`config.mk`:
```
export PLATFORM = asap7
export DESIGN_NAME = ex_stage_md
export DESIGN_NICKNAME = d
export VERILOG_FILES = /design/src/rtl/alu_pkg.sv /design/src/rtl/ex_stage_md_pkg.sv /design/src/rtl/alu.sv /design/src/rtl/ex_stage_md_md_unit.sv /design/src/rtl/ex_stage_md.sv
export SDC_FILE = /design/constraint.sdc
export NUM_CORES = 2
export LEC_CHECK = 0
export ABC_CLOCK_PERIOD_IN_PS = 1730
export BUFFER_PORTS_ARGS = -buffer_cell BUFx2_ASAP7_75t_R
export CORE_ASPECT_RATIO = 0.5
export CORE_MARGIN = 1.2
export CORE_UTILIZATION = 40
export CORNER = TC
export CTS_CLUSTER_SIZE = 25
export DETAILED_ROUTE_END_ITERATION = 10
export PLACE_DENSITY = 0.66
export SYNTH_ARGS = -nofsm -noshare
export SYNTH_HDL_FRONTEND = slang
export SYNTH_SLANG_ARGS = --single-unit
```
`constraint.sdc`:
```
# times in ps, capacitances in fF
create_clock -name clk -period 1730 [get_ports clk]
set_input_delay 0 -clock clk [delete_from_list [all_inputs] [get_ports clk]]
set_output_delay 0 -clock clk [all_outputs]
set_load 10 [all_outputs]
```
`src/rtl/alu_pkg.sv`:
```
// rtl/alu_pkg.sv - ALU operation encoding shared by decode and execute
package alu_pkg;
  localparam int ALUOP_W = 4;

  typedef enum logic [ALUOP_W-1:0] {
    ALU_ADD    = 4'd0,
    ALU_SUB    = 4'd1,
    ALU_SLL    = 4'd2,
    ALU_SLT    = 4'd3,
    ALU_SLTU   = 4'd4,
    ALU_XOR    = 4'd5,
    ALU_SRL    = 4'd6,
    ALU_SRA    = 4'd7,
    ALU_OR     = 4'd8,
    ALU_AND    = 4'd9,
    ALU_PASS_B = 4'd10
  } aluop_t;
endpackage

```
`src/rtl/ex_stage_md_pkg.sv`:
```
// rtl/ex_stage_md_pkg.sv - mul/div op encoding, state type and op classification helpers
package ex_stage_md_pkg;
  typedef enum logic [2:0] {
    MD_MUL    = 3'd0,
    MD_MULH   = 3'd1,
    MD_MULHSU = 3'd2,
    MD_MULHU  = 3'd3,
    MD_DIV    = 3'd4,
    MD_DIVU   = 3'd5,
    MD_REM    = 3'd6,
    MD_REMU   = 3'd7
  } mdop_t;

  typedef enum logic {IDLE = 1'b0, BUSY = 1'b1} md_state_t;

  function automatic int cnt_width(input int w);
    return $clog2(w + 1);
  endfunction

  function automatic logic is_signed_a(input mdop_t op);
    return (op == MD_MULH) || (op == MD_MULHSU) || (op == MD_DIV) || (op == MD_REM);
  endfunction

  function automatic logic is_signed_b(input mdop_t op);
    return (op == MD_MULH) || (op == MD_DIV) || (op == MD_REM);
  endfunction

  function automatic logic is_div(input mdop_t op);
    return op[2];
  endfunction
endpackage

```
`src/rtl/alu.sv`:
```
// rtl/alu.sv - single-cycle combinational integer ALU
module alu
  import alu_pkg::*;
#(
  parameter int DATA_WIDTH = 32
) (
  input  aluop_t                op,
  input  logic [DATA_WIDTH-1:0] a,
  input  logic [DATA_WIDTH-1:0] b,
  output logic [DATA_WIDTH-1:0] res
);
  localparam int SH_W = $clog2(DATA_WIDTH);

  logic [SH_W-1:0] shamt;
  assign shamt = b[SH_W-1:0];

  always_comb begin
    res = '0;
    case (op)
      ALU_ADD:    res = a + b;
      ALU_SUB:    res = a - b;
      ALU_SLL:    res = a << shamt;
      ALU_SLT:    res = DATA_WIDTH'($signed(a) < $signed(b));
      ALU_SLTU:   res = DATA_WIDTH'(a < b);
      ALU_XOR:    res = a ^ b;
      ALU_SRL:    res = a >> shamt;
      ALU_SRA:    res = $signed(a) >>> shamt;
      ALU_OR:     res = a | b;
      ALU_AND:    res = a & b;
      ALU_PASS_B: res = b;
      default:    res = '0;
    endcase
  end
endmodule

```
`src/rtl/ex_stage_md_md_unit.sv`:
```
// rtl/ex_stage_md_md_unit.sv - iterative shift-add multiplier / restoring divider on operand magnitudes
module md_unit
  import ex_stage_md_pkg::*;
#(
  parameter int DATA_WIDTH = 32
) (
  input  logic                  clk,
  input  logic                  rst,
  input  logic                  flush,
  input  logic                  start,
  input  mdop_t                 op,
  input  logic [DATA_WIDTH-1:0] a,
  input  logic [DATA_WIDTH-1:0] b,
  output logic                  busy,
  output logic                  done,
  output logic [DATA_WIDTH-1:0] result,
  output logic                  special_hit,
  output logic [DATA_WIDTH-1:0] special_res
);
  localparam int W     = DATA_WIDTH;
  localparam int CNT_W = cnt_width(W);
  localparam logic [W-1:0] MIN_NEG = {1'b1, {(W-1){1'b0}}};

  md_state_t        state, state_nxt;
  logic [CNT_W-1:0] cnt;
  logic [W-1:0]     hi, lo, opd, spec_res_q;
  mdop_t            op_q;
  logic             neg_q, neg_r, spec_q;

  logic             a_neg, b_neg;
  logic [W-1:0]     a_mag, b_mag;
  logic [W:0]       mul_sum, div_sh;
  logic             div_ge;
  logic [W-1:0]     step_hi, step_lo;
  logic [2*W-1:0]   prod;

  assign a_neg = is_signed_a(op) && a[W-1];
  assign b_neg = is_signed_b(op) && b[W-1];
  assign a_mag = a_neg ? -a : a;
  assign b_mag = b_neg ? -b : b;
  assign busy  = (state == BUSY);

  // Divide-by-zero and signed overflow have architecturally fixed results
  always_comb begin
    special_hit = 1'b0;
    special_res = '0;
    if (is_div(op)) begin
      if (b == '0) begin
        special_hit = 1'b1;
        special_res = op[1] ? a : '1;
      end else if (is_signed_a(op) && (a == MIN_NEG) && (b == '1)) begin
        special_hit = 1'b1;
        special_res = op[1] ? '0 : a;
      end
    end
  end

  always_comb begin
    mul_sum = {1'b0, hi} + (lo[0] ? {1'b0, opd} : '0);
    div_sh  = {hi, lo[W-1]};
    div_ge  = (div_sh >= {1'b0, opd});
    if (is_div(op_q)) begin
      step_hi = div_ge ? (div_sh[W-1:0] - opd) : div_sh[W-1:0];
      step_lo = {lo[W-2:0], div_ge};
    end else begin
      step_hi = mul_sum[W:1];
      step_lo = {mul_sum[0], lo[W-1:1]};
    end
  end

  // Result is taken from the final step's next value so the last step costs no extra cycle
  always_comb begin
    prod = {step_hi, step_lo};
    if (neg_q) prod = -prod;
    case (op_q)
      MD_MUL:                       result = prod[W-1:0];
      MD_MULH, MD_MULHSU, MD_MULHU: result = prod[2*W-1:W];
      MD_DIV, MD_DIVU:              result = neg_q ? -step_lo : step_lo;
      default:                      result = neg_r ? -step_hi : step_hi;
    endcase
    if (spec_q) result = spec_res_q;
  end

  always_comb begin
    state_nxt = state;
    done      = 1'b0;
    case (state)
      IDLE: if (start) state_nxt = BUSY;
      BUSY: if (cnt == CNT_W'(W - 1)) begin
        done      = !flush;
        state_nxt = IDLE;
      end
      default: state_nxt = IDLE;
    endcase
    if (flush) state_nxt = IDLE;
  end

  always_ff @(posedge clk or posedge rst) begin
    if (rst) state <= IDLE;
    else     state <= state_nxt;
  end

  always_ff @(posedge clk or posedge rst) begin
    if (rst) begin
      cnt        <= '0;
      hi         <= '0;
      lo         <= '0;
      opd        <= '0;
      op_q       <= MD_MUL;
      neg_q      <= 1'b0;
      neg_r      <= 1'b0;
      spec_q     <= 1'b0;
      spec_res_q <= '0;
    end else if (flush) begin
      cnt <= '0;
    end else if (state == IDLE) begin
      cnt <= '0;
      if (start) begin
        hi         <= '0;
        lo         <= is_div(op) ? a_mag : b_mag;
        opd        <= is_div(op) ? b_mag : a_mag;
        op_q       <= op;
        neg_q      <= a_neg ^ b_neg;
        neg_r      <= a_neg;
        spec_q     <= special_hit;
        spec_res_q <= special_res;
      end
    end else begin
      hi  <= step_hi;
      lo  <= step_lo;
      cnt <= cnt + 1'b1;
    end
  end
endmodule

```
`src/rtl/ex_stage_md.sv`:
```
// rtl/ex_stage_md.sv - handshaked execute stage: single-cycle ALU plus iterative RV32M mul/div
module ex_stage_md
  import alu_pkg::*;
  import ex_stage_md_pkg::*;
#(
  parameter int DATA_WIDTH = 32,
  parameter int RF_ADDR_W  = 5,
  parameter int WB_SEL_W   = 2,
  parameter int EARLY_OUT  = 1
) (
  input  logic                  clk,
  input  logic                  rst,
  input  logic                  valid_i,
  output logic                  ready_o,
  input  logic                  flush_i,
  input  aluop_t                aluop_i,
  input  logic                  md_en_i,
  input  logic [2:0]            mdop_i,
  input  logic [DATA_WIDTH-1:0] opr_a_i,
  input  logic [DATA_WIDTH-1:0] opr_b_i,
  input  logic [DATA_WIDTH-1:0] imm_i,
  input  logic                  opr_b_sel_i,
  input  logic [RF_ADDR_W-1:0]  rd_i,
  input  logic                  rf_en_i,
  input  logic                  dm_en_i,
  input  logic [WB_SEL_W-1:0]   wb_sel_i,
  output logic                  valid_o,
  input  logic                  ready_i,
  output logic [DATA_WIDTH-1:0] opr_res_o,
  output logic [DATA_WIDTH-1:0] opr_b_o,
  output logic [RF_ADDR_W-1:0]  rd_o,
  output logic                  rf_en_o,
  output logic                  dm_en_o,
  output logic [WB_SEL_W-1:0]   wb_sel_o
);
  logic [DATA_WIDTH-1:0] opr_b_mux, alu_res, md_res, md_special_res, now_res;
  logic                  md_busy, md_done, md_special_hit;
  logic                  accept, early, md_start, load_now;

  logic [DATA_WIDTH-1:0] pend_b;
  logic [RF_ADDR_W-1:0]  pend_rd;
  logic                  pend_rf, pend_dm;
  logic [WB_SEL_W-1:0]   pend_wb;

  assign opr_b_mux = opr_b_sel_i ? imm_i : opr_b_i;
  assign ready_o   = !md_busy && (!valid_o || ready_i);
  assign accept    = valid_i && ready_o && !flush_i;
  assign early     = (EARLY_OUT != 0) && md_special_hit;
  assign md_start  = accept && md_en_i && !early;
  assign load_now  = accept && (!md_en_i || early);
  assign now_res   = md_en_i ? md_special_res : alu_res;

  alu #(.DATA_WIDTH(DATA_WIDTH)) u_alu (
    .op  (aluop_i),
    .a   (opr_a_i),
    .b   (opr_b_mux),
    .res (alu_res)
  );

  md_unit #(.DATA_WIDTH(DATA_WIDTH)) u_md (
    .clk         (clk),
    .rst         (rst),
    .flush       (flush_i),
    .start       (md_start),
    .op          (mdop_t'(mdop_i)),
    .a           (opr_a_i),
    .b           (opr_b_i),
    .busy        (md_busy),
    .done        (md_done),
    .result      (md_res),
    .special_hit (md_special_hit),
    .special_res (md_special_res)
  );

  // Sideband waits here while the iterative op runs
  always_ff @(posedge clk or posedge rst) begin
    if (rst) begin
      pend_b  <= '0;
      pend_rd <= '0;
      pend_rf <= 1'b0;
      pend_dm <= 1'b0;
      pend_wb <= '0;
    end else if (md_start) begin
      pend_b  <= opr_b_i;
      pend_rd <= rd_i;
      pend_rf <= rf_en_i;
      pend_dm <= dm_en_i;
      pend_wb <= wb_sel_i;
    end
  end

  always_ff @(posedge clk or posedge rst) begin
    if (rst) begin
      valid_o   <= 1'b0;
      opr_res_o <= '0;
      opr_b_o   <= '0;
      rd_o      <= '0;
      rf_en_o   <= 1'b0;
      dm_en_o   <= 1'b0;
      wb_sel_o  <= '0;
    end else if (flush_i) begin
      valid_o <= 1'b0;
      rf_en_o <= 1'b0;
      dm_en_o <= 1'b0;
    end else if (load_now) begin
      valid_o   <= 1'b1;
      opr_res_o <= now_res;
      opr_b_o   <= opr_b_i;
      rd_o      <= rd_i;
      rf_en_o   <= rf_en_i;
      dm_en_o   <= dm_en_i;
      wb_sel_o  <= wb_sel_i;
    end else if (md_done) begin
      valid_o   <= 1'b1;
      opr_res_o <= md_res;
      opr_b_o   <= pend_b;
      rd_o      <= pend_rd;
      rf_en_o   <= pend_rf;
      dm_en_o   <= pend_dm;
      wb_sel_o  <= pend_wb;
    end else if (valid_o && ready_i) begin
      valid_o <= 1'b0;
    end
  end
endmodule

```
== Word level (Yosys, flattened, before mapping) ==
Index checks and enable logic that the tools add are counted.

* Multipliers: 0
* Divide/modulo/power cells: 0
* Equality and inequality tests: 22
* Multiplexer cells: 54
* Reductions and logical operators: 35
* Order comparisons: 3
* Shift-type cells: 3
* Bitwise operators: 6
* $add $sub $neg: 10

{| class="wikitable"
|+ Operators with widths
! kind !! number
|-
| two-way mux 32 bit || 26
|-
| one-hot mux 32 bit (11 select lines) || 1
|-
| negator 32 bit || 4
|-
| one-hot mux 32 bit (3 select lines) || 1
|-
| equality test 32 bit (second input constant) || 2
|-
| < comparator 32 bit || 2
|-
| two-way mux 64 bit || 1
|-
| negator 64 bit || 1
|-
| subtractor 32 bit || 2
|-
| adder 32 x 33 -> 33 bit || 1
|-
| greater-or-equal comparator 33 x 32 -> 1 bit || 1
|-
| adder 32 bit || 1
|-
| AND 32 bit || 1
|-
| logical NOT 32 bit || 1
|-
| bitwise OR 32 bit || 1
|-
| left shift 32 x 5 -> 32 bit || 1
|-
| >> shifter 32 x 5 -> 32 bit || 1
|-
| >>> shifter 32 x 5 -> 32 bit || 1
|-
| XOR 32 bit || 1
|-
| two-way mux 1 bit || 18
|-
| equality test 4 x 3 -> 1 bit (second input constant) || 4
|-
| equality test 3 bit (second input constant) || 4
|-
| equality test 4 bit (second input constant) || 3
|-
| two-way mux 6 bit || 2
|-
| 23 further kinds || 52
|}

* RAM bits: 0
* Word-level logic and storage cells: 155
* Latch bits: 0
* Bits of input ports: 119
* Memories: 0
* Output and inout port bits: 75
* Memory bits (read-only): 0
* Register bits after elaboration: 256

== Longest topological paths before layout ==
* Depth after elaboration: 14
* Gate-level depth with buffers: 23
* Depth with buffers taken out: 19

== Hierarchy ==
Synthesis repeated with hierarchy kept, for this count alone.

* Cells, all modules: 4956
* Area total of the unflattened synthesis: 578.928 µm²

{| class="wikitable"
|+ By module, submodules not included
! module !! cells an instance !! area an instance (µm²) !! times used
|-
| md_unit || 2558 || 308.090 || 1
|-
| alu || 1639 || 169.755 || 1
|-
| ex_stage_md || 759 || 101.083 || 1
|}

== Least setup slack after synthesis ==
OpenSTA, ideal clock, no wires.

* Path type: register to register
* From: reg u_md.lo[0]
* To: reg opr_res_o[31]
* Cell stages (with the launch flop): 24
* Required time: 1707.6 ps
* Clock period less this slack: 849.8 ps
* Data arrival time: 827.5 ps
* Slack: 880.2 ps
* Buffers on the path: 6
* Cell sequence: DFFASRHQNx1 > BUFx2 > BUFx2 > BUFx2 > BUFx2 > BUFx2 > OR3x1 > FAx1 > INVx1 > OA31x2 > AND4x1 > OA31x2 > OA31x2 > OA31x2 > OA21x2 > XNOR2x2 > AO221x1 > BUFx2 > OR5x1 > AOI211x1 > OA21x2 > XNOR2x2 > AO221x1 > AOI21x1

* Cells in the longest elaborated chain, start to end: 9
* Elaborated cells on any way between the ends: 14
* Classes of those cells: add/sub: 4; mux: 10

{| class="wikitable"
|+ RTL lines
! element !! RTL line !! RTL
|-
| start: declaration || ex_stage_md_md_unit.sv:26 || <nowiki>logic [W-1:0] hi, lo, opd, spec_res_q;</nowiki>
|-
| start signal: assignment || ex_stage_md_md_unit.sv:120 || <nowiki>lo <= is_div(op) ? a_mag : b_mag;</nowiki>
|-
| start signal: assignment || ex_stage_md_md_unit.sv:130 || <nowiki>lo <= step_lo;</nowiki>
|-
| two-way mux 32 bit || ex_stage_md_md_unit.sv:59 || <nowiki>mul_sum = {1'b0, hi} + (lo[0] ? {1'b0, opd} : '0);</nowiki>
|-
| adder 32 x 33 -> 33 bit || ex_stage_md_md_unit.sv:59 ||
|-
| two-way mux 32 bit || ex_stage_md_md_unit.sv:62 || <nowiki>if (is_div(op_q)) begin</nowiki>
|-
| negator 64 bit (tied with other cells) || ex_stage_md_md_unit.sv:74 || <nowiki>if (neg_q) prod = -prod;</nowiki>
|-
| two-way mux 64 bit (tied with other cells) || ex_stage_md_md_unit.sv:74 ||
|-
| one-hot mux 32 bit (3 select lines) (*) || ex_stage_md_md_unit.sv:75 || <nowiki>case (op_q)</nowiki>
|-
| two-way mux 32 bit (*) || ex_stage_md_md_unit.sv:81 || <nowiki>if (spec_q) result = spec_res_q;</nowiki>
|-
| two-way mux 32 bit (*) || ex_stage_md.sv:113 || <nowiki>end else if (md_done) begin</nowiki>
|-
| two-way mux 32 bit (*) || ex_stage_md.sv:105 || <nowiki>end else if (load_now) begin</nowiki>
|-
| end signal: assignment || ex_stage_md.sv:107 || <nowiki>opr_res_o <= now_res;</nowiki>
|-
| end signal: assignment || ex_stage_md.sv:115 || <nowiki>opr_res_o <= md_res;</nowiki>
|-
| end: declaration || ex_stage_md.sv:29 || <nowiki>output logic [DATA_WIDTH-1:0] opr_res_o,</nowiki>
|}

Every way passes the cells marked *; elsewhere a longest branch is shown, timed or not. The select of a mux whose other input is x is not followed.
A chain may end at the register's enable or synchronous reset.

== Worst setup path in the final report ==
* From: reg u_md.hi[11]
* To: reg opr_res_o[27]

* Cells in the longest elaborated chain, start to end: 9
* Elaborated cells on any way between the ends: 16
* Classes of those cells: add/sub: 5; order compare: 1; mux: 10

{| class="wikitable"
|+ RTL lines
! element !! RTL line !! RTL
|-
| start: declaration || ex_stage_md_md_unit.sv:26 ||
|-
| start signal: assignment || ex_stage_md_md_unit.sv:129 || <nowiki>hi <= step_hi;</nowiki>
|-
| subtractor 32 bit / greater-or-equal comparator 33 x 32 -> 1 bit (equally long branches) || ex_stage_md_md_unit.sv:63, ex_stage_md_md_unit.sv:61 ||
|-
| two-way mux 32 bit || ex_stage_md_md_unit.sv:63 || <nowiki>step_hi = div_ge ? (div_sh[W-1:0] - opd) : div_sh[W-1:0];</nowiki>
|-
| two-way mux 32 bit || ex_stage_md_md_unit.sv:62 ||
|-
| negator 64 bit / negator 32 bit (equally long branches) || ex_stage_md_md_unit.sv:74, ex_stage_md_md_unit.sv:79 ||
|-
| two-way mux 64 bit / two-way mux 32 bit (equally long branches) || ex_stage_md_md_unit.sv:74, ex_stage_md_md_unit.sv:79 ||
|-
| one-hot mux 32 bit (3 select lines) (*) || ex_stage_md_md_unit.sv:75 ||
|-
| two-way mux 32 bit (*) || ex_stage_md_md_unit.sv:81 ||
|-
| two-way mux 32 bit (*) || ex_stage_md.sv:113 ||
|-
| two-way mux 32 bit (*) || ex_stage_md.sv:105 ||
|}

Marked as above.

==> impl_metrics.tcl <==
set metrics [dict create \
    worst_setup_path_start_kind "flop" \
    setup_viol 0 \
    dieArea_sq_um 1460 \
    area_growth_syn_to_layout_pct 6.50 \
    die_x_um 52.8 \
    fin_worst_skew_ps 10.4 \
    ir_worst_vdd_mv 1.44 \
    pwr_density_cell_nw_per_um2 3080 \
    synthFlopType "DFFASRHQNx1" \
    grt_usage 0.131 \
    synthSimpleGateAreaFrac 0.261 \
    cts.path.max_buffers 3 \
    cap_viol_max_count 0 \
    ys_top_cells_by_area "DFFASRHQNx1, AO21x1, XNOR2x2" \
    cts_inserted_buffers 18 \
    clk_latency_ps 82 \
    dr.pass1.iters 5 \
    finalMaxSlewViolations 74 \
    period_minus_slack_ps 839 \
    nNetsFinal 4754 \
    io_buffers 193 \
    crit_path_end_kind "flop" \
    tritoncts "built" \
    syn_inst 4318 \
    status "finished with violations" \
    dr_wl_m4_um 2670 \
    root_buffer "BUFx16f" \
    async_reset_ff_frac 1.00 \
    cts-htree-levels 1 \
    fmax_mhz 1190 \
    stdcell_count 4919 \
    worst-r2r-cell-count 15 \
    hold_viol 0 \
    dp_hpwl_um 12500 \
    ys_ff_latch 256 \
    grt_max_degree 149 \
    ys_warn_count 1 \
    rsz0062_at_grt "no" \
    start_util 0.406 \
    power.leakage_uw 0.411 \
    synth_comb_area_leader "compound AO/OA/AOI/OAI gates" \
    mostFrequentLayoutCell "AO21x1" \
    postSynthAreaPerCell_sq_um 0.118 \
    overflow 0 \
    gp_congestion 0.641 \
    synth_fa_ha_area_frac 0.0252 \
    final_cell_mix "AO21x1, BUFx2, AND2x2" \
    place_inst 4701 \
    yosysTopAreaCellShare 0.191 \
    finalSetupTns_ps 0 \
    crit_fanout 15 \
    die_h_um 27.6 \
    vias 46000 \
    r2r-end "opr_res_o[27]" \
    r2r_slack_ps 891 \
    vias_per_cell 9.35 \
    synth-compound-area-share 0.347 \
    tightest_slew_ps 389 \
    drt_iter0_drc 1370 \
    violations "slew limit" \
    wl_per_cell_um 3.42 \
    required_ps 1789 \
    pin_count 194 \
    synth_largest_area_cell "DFFASRHQNx1" \
    drt-m2-wl_um 5520 \
    wl_m3_um 7940 \
    synth-seq-area-share 0.191 \
    worstPathArrival_ps 898 \
    core_area_sq_um 1250 \
    insertedDiodeCount 0 \
    hold_path.class "primary input to asynchronous set/reset pin" \
    period_share 0.485 \
    floorplan.rows 92 \
    cts_resized 0 \
    synth-xor-area-share 0.101 \
    drc 0 \
    clock-sinks 256 \
    grt_pass1_wl_um 24000 \
    slew_headroom -0.215 \
    rr_startpoint "u_md.hi[11]" \
    grt_pass1_vias 39000 \
    drtAntennaViolNets 0 \
    syn-cell-area_sq_um 509 \
    path_clk_slew_ps 16 \
    path_class "flop to flop" \
    routed_wl_um 16800 \
    drive_gt1_frac 0.408 \
    post_synth_num_cell_types 44 \
]
stage by stage:
stage / hold WS, ps / total power, uW / cell area, sq um / utilization / setup slack, ps
3_3_place_gp: 28.7 / 1440 / 518 / 0.414 / 866
3_5_place_dp: 28.8 / 1440 / 518 / 0.414 / 870
2_1_floorplan: 9.97 / 1290 / 520 / - / 880
5_1_grt: 0.177 / 1700 / 542 / 0.433 / 884
4_1_cts: 0.294 / 1640 / 541 / 0.432 / 914
6_report: 3.22 / 1670 / 542 / 0.433 / 891
critical path, stage by stage, from the launching register on:
cell and delay, ps:
DFFASRHQNx1 108, INVx1 54, OA211x2 43, AO21x1 29, AO21x1 36, AO32x1 54
AO21x1 80, OA211x2 58, OR4x1 64, AOI211x1 61, AND4x1 56, AND3x1 34
AOI21x1 14, XOR2x2 45, AND4x1 39, OA33x2 31
flip-flops by register name (all words and copies together), names as in the netlist, 3 cells and up:
signal / flops
pend_rd: 5
pend_b: 32
u_md.hi: 32
u_md.cnt: 6
opr_res_o: 32
u_md.spec_res_q: 32
u_md.lo: 32
opr_b_o: 32
u_md.op_q: 3
rd_o: 5
u_md.opd: 32
Yosys cell counts (all sizes together), types with 78 or more instances:
| cell | count |
|---|---|
| XOR2 | 78 |
| INV | 234 |
| AOI21 | 121 |
| OR3 | 114 |
| AND2 | 375 |
| XNOR2 | 243 |
| DFFASRHQN | 256 |
| NOR2 | 235 |
| OA211 | 188 |
| AO221 | 153 |
| MAJ | 90 |
| OA21 | 249 |
| NAND2 | 227 |
| BUF | 379 |
| AND3 | 186 |
| OR2 | 144 |
| AO21 | 590 |
power breakdown:
group | switching, uW | internal [uW]
Clock | 74.3 | 115
Sequential | 81.7 | 206
Combinational | 635 | 556
Total | 791 | 877
final cells by class:
type / count / area (sq um)
Clock buffer: 23 / 8.62
Sequential cell: 256 / 97.0
Timing Repair Buffer: 416 / 31.6
Inverter: 234 / 10.4
Tie cell: 256 / 11.2
Tap cell: 278 / 8.11
Multi-Input combinational cell: 3448 / 374
Fill cell: 6256 / 710
Clock inverter: 8 / 1.11
what timing repair did:
item	4_1_cts	5_1_grt
setup buffers	0	0
hold buffers	186	0
endpoints found under the hold margin	142	0
worst max path at each step:
| stage | from | to |
|---|---|---|
| after floorplan | u_md.lo[0] | opr_res_o[31] |
| after CTS | u_md.hi[7] | opr_res_o[27] |
| final | u_md.hi[11] | opr_res_o[27] |
| after detailed placement | opr_b_sel_i | opr_res_o[30] |
| after global routing | u_md.hi[7] | opr_res_o[27] |
| after global placement | opr_b_sel_i | opr_res_o[30] |
logic make-up (layout without fill, tap and decap cells):
group | Yosys count | in the layout
fa+ha+maj | 95 | 95
compound gates | 1573 | 1573
simple gates | 1459 | 1459
buf+inv | 613 | 681
xor+xnor | 321 | 321
other cells | 1 | 256
flops | 256 | 256
layer usage:
metal  track usage  vias to the layer above  share of wire
M3           0.263                     4409           0.47
M2           0.306                    25300           0.33
M4          0.0401                      492           0.16
M6       0.0000836                        2              0
M5          0.0310                        2          0.040
M1               -                    15800              -
M7        0.000536                        -        0.00042
(Power assumes the default switching activity.)
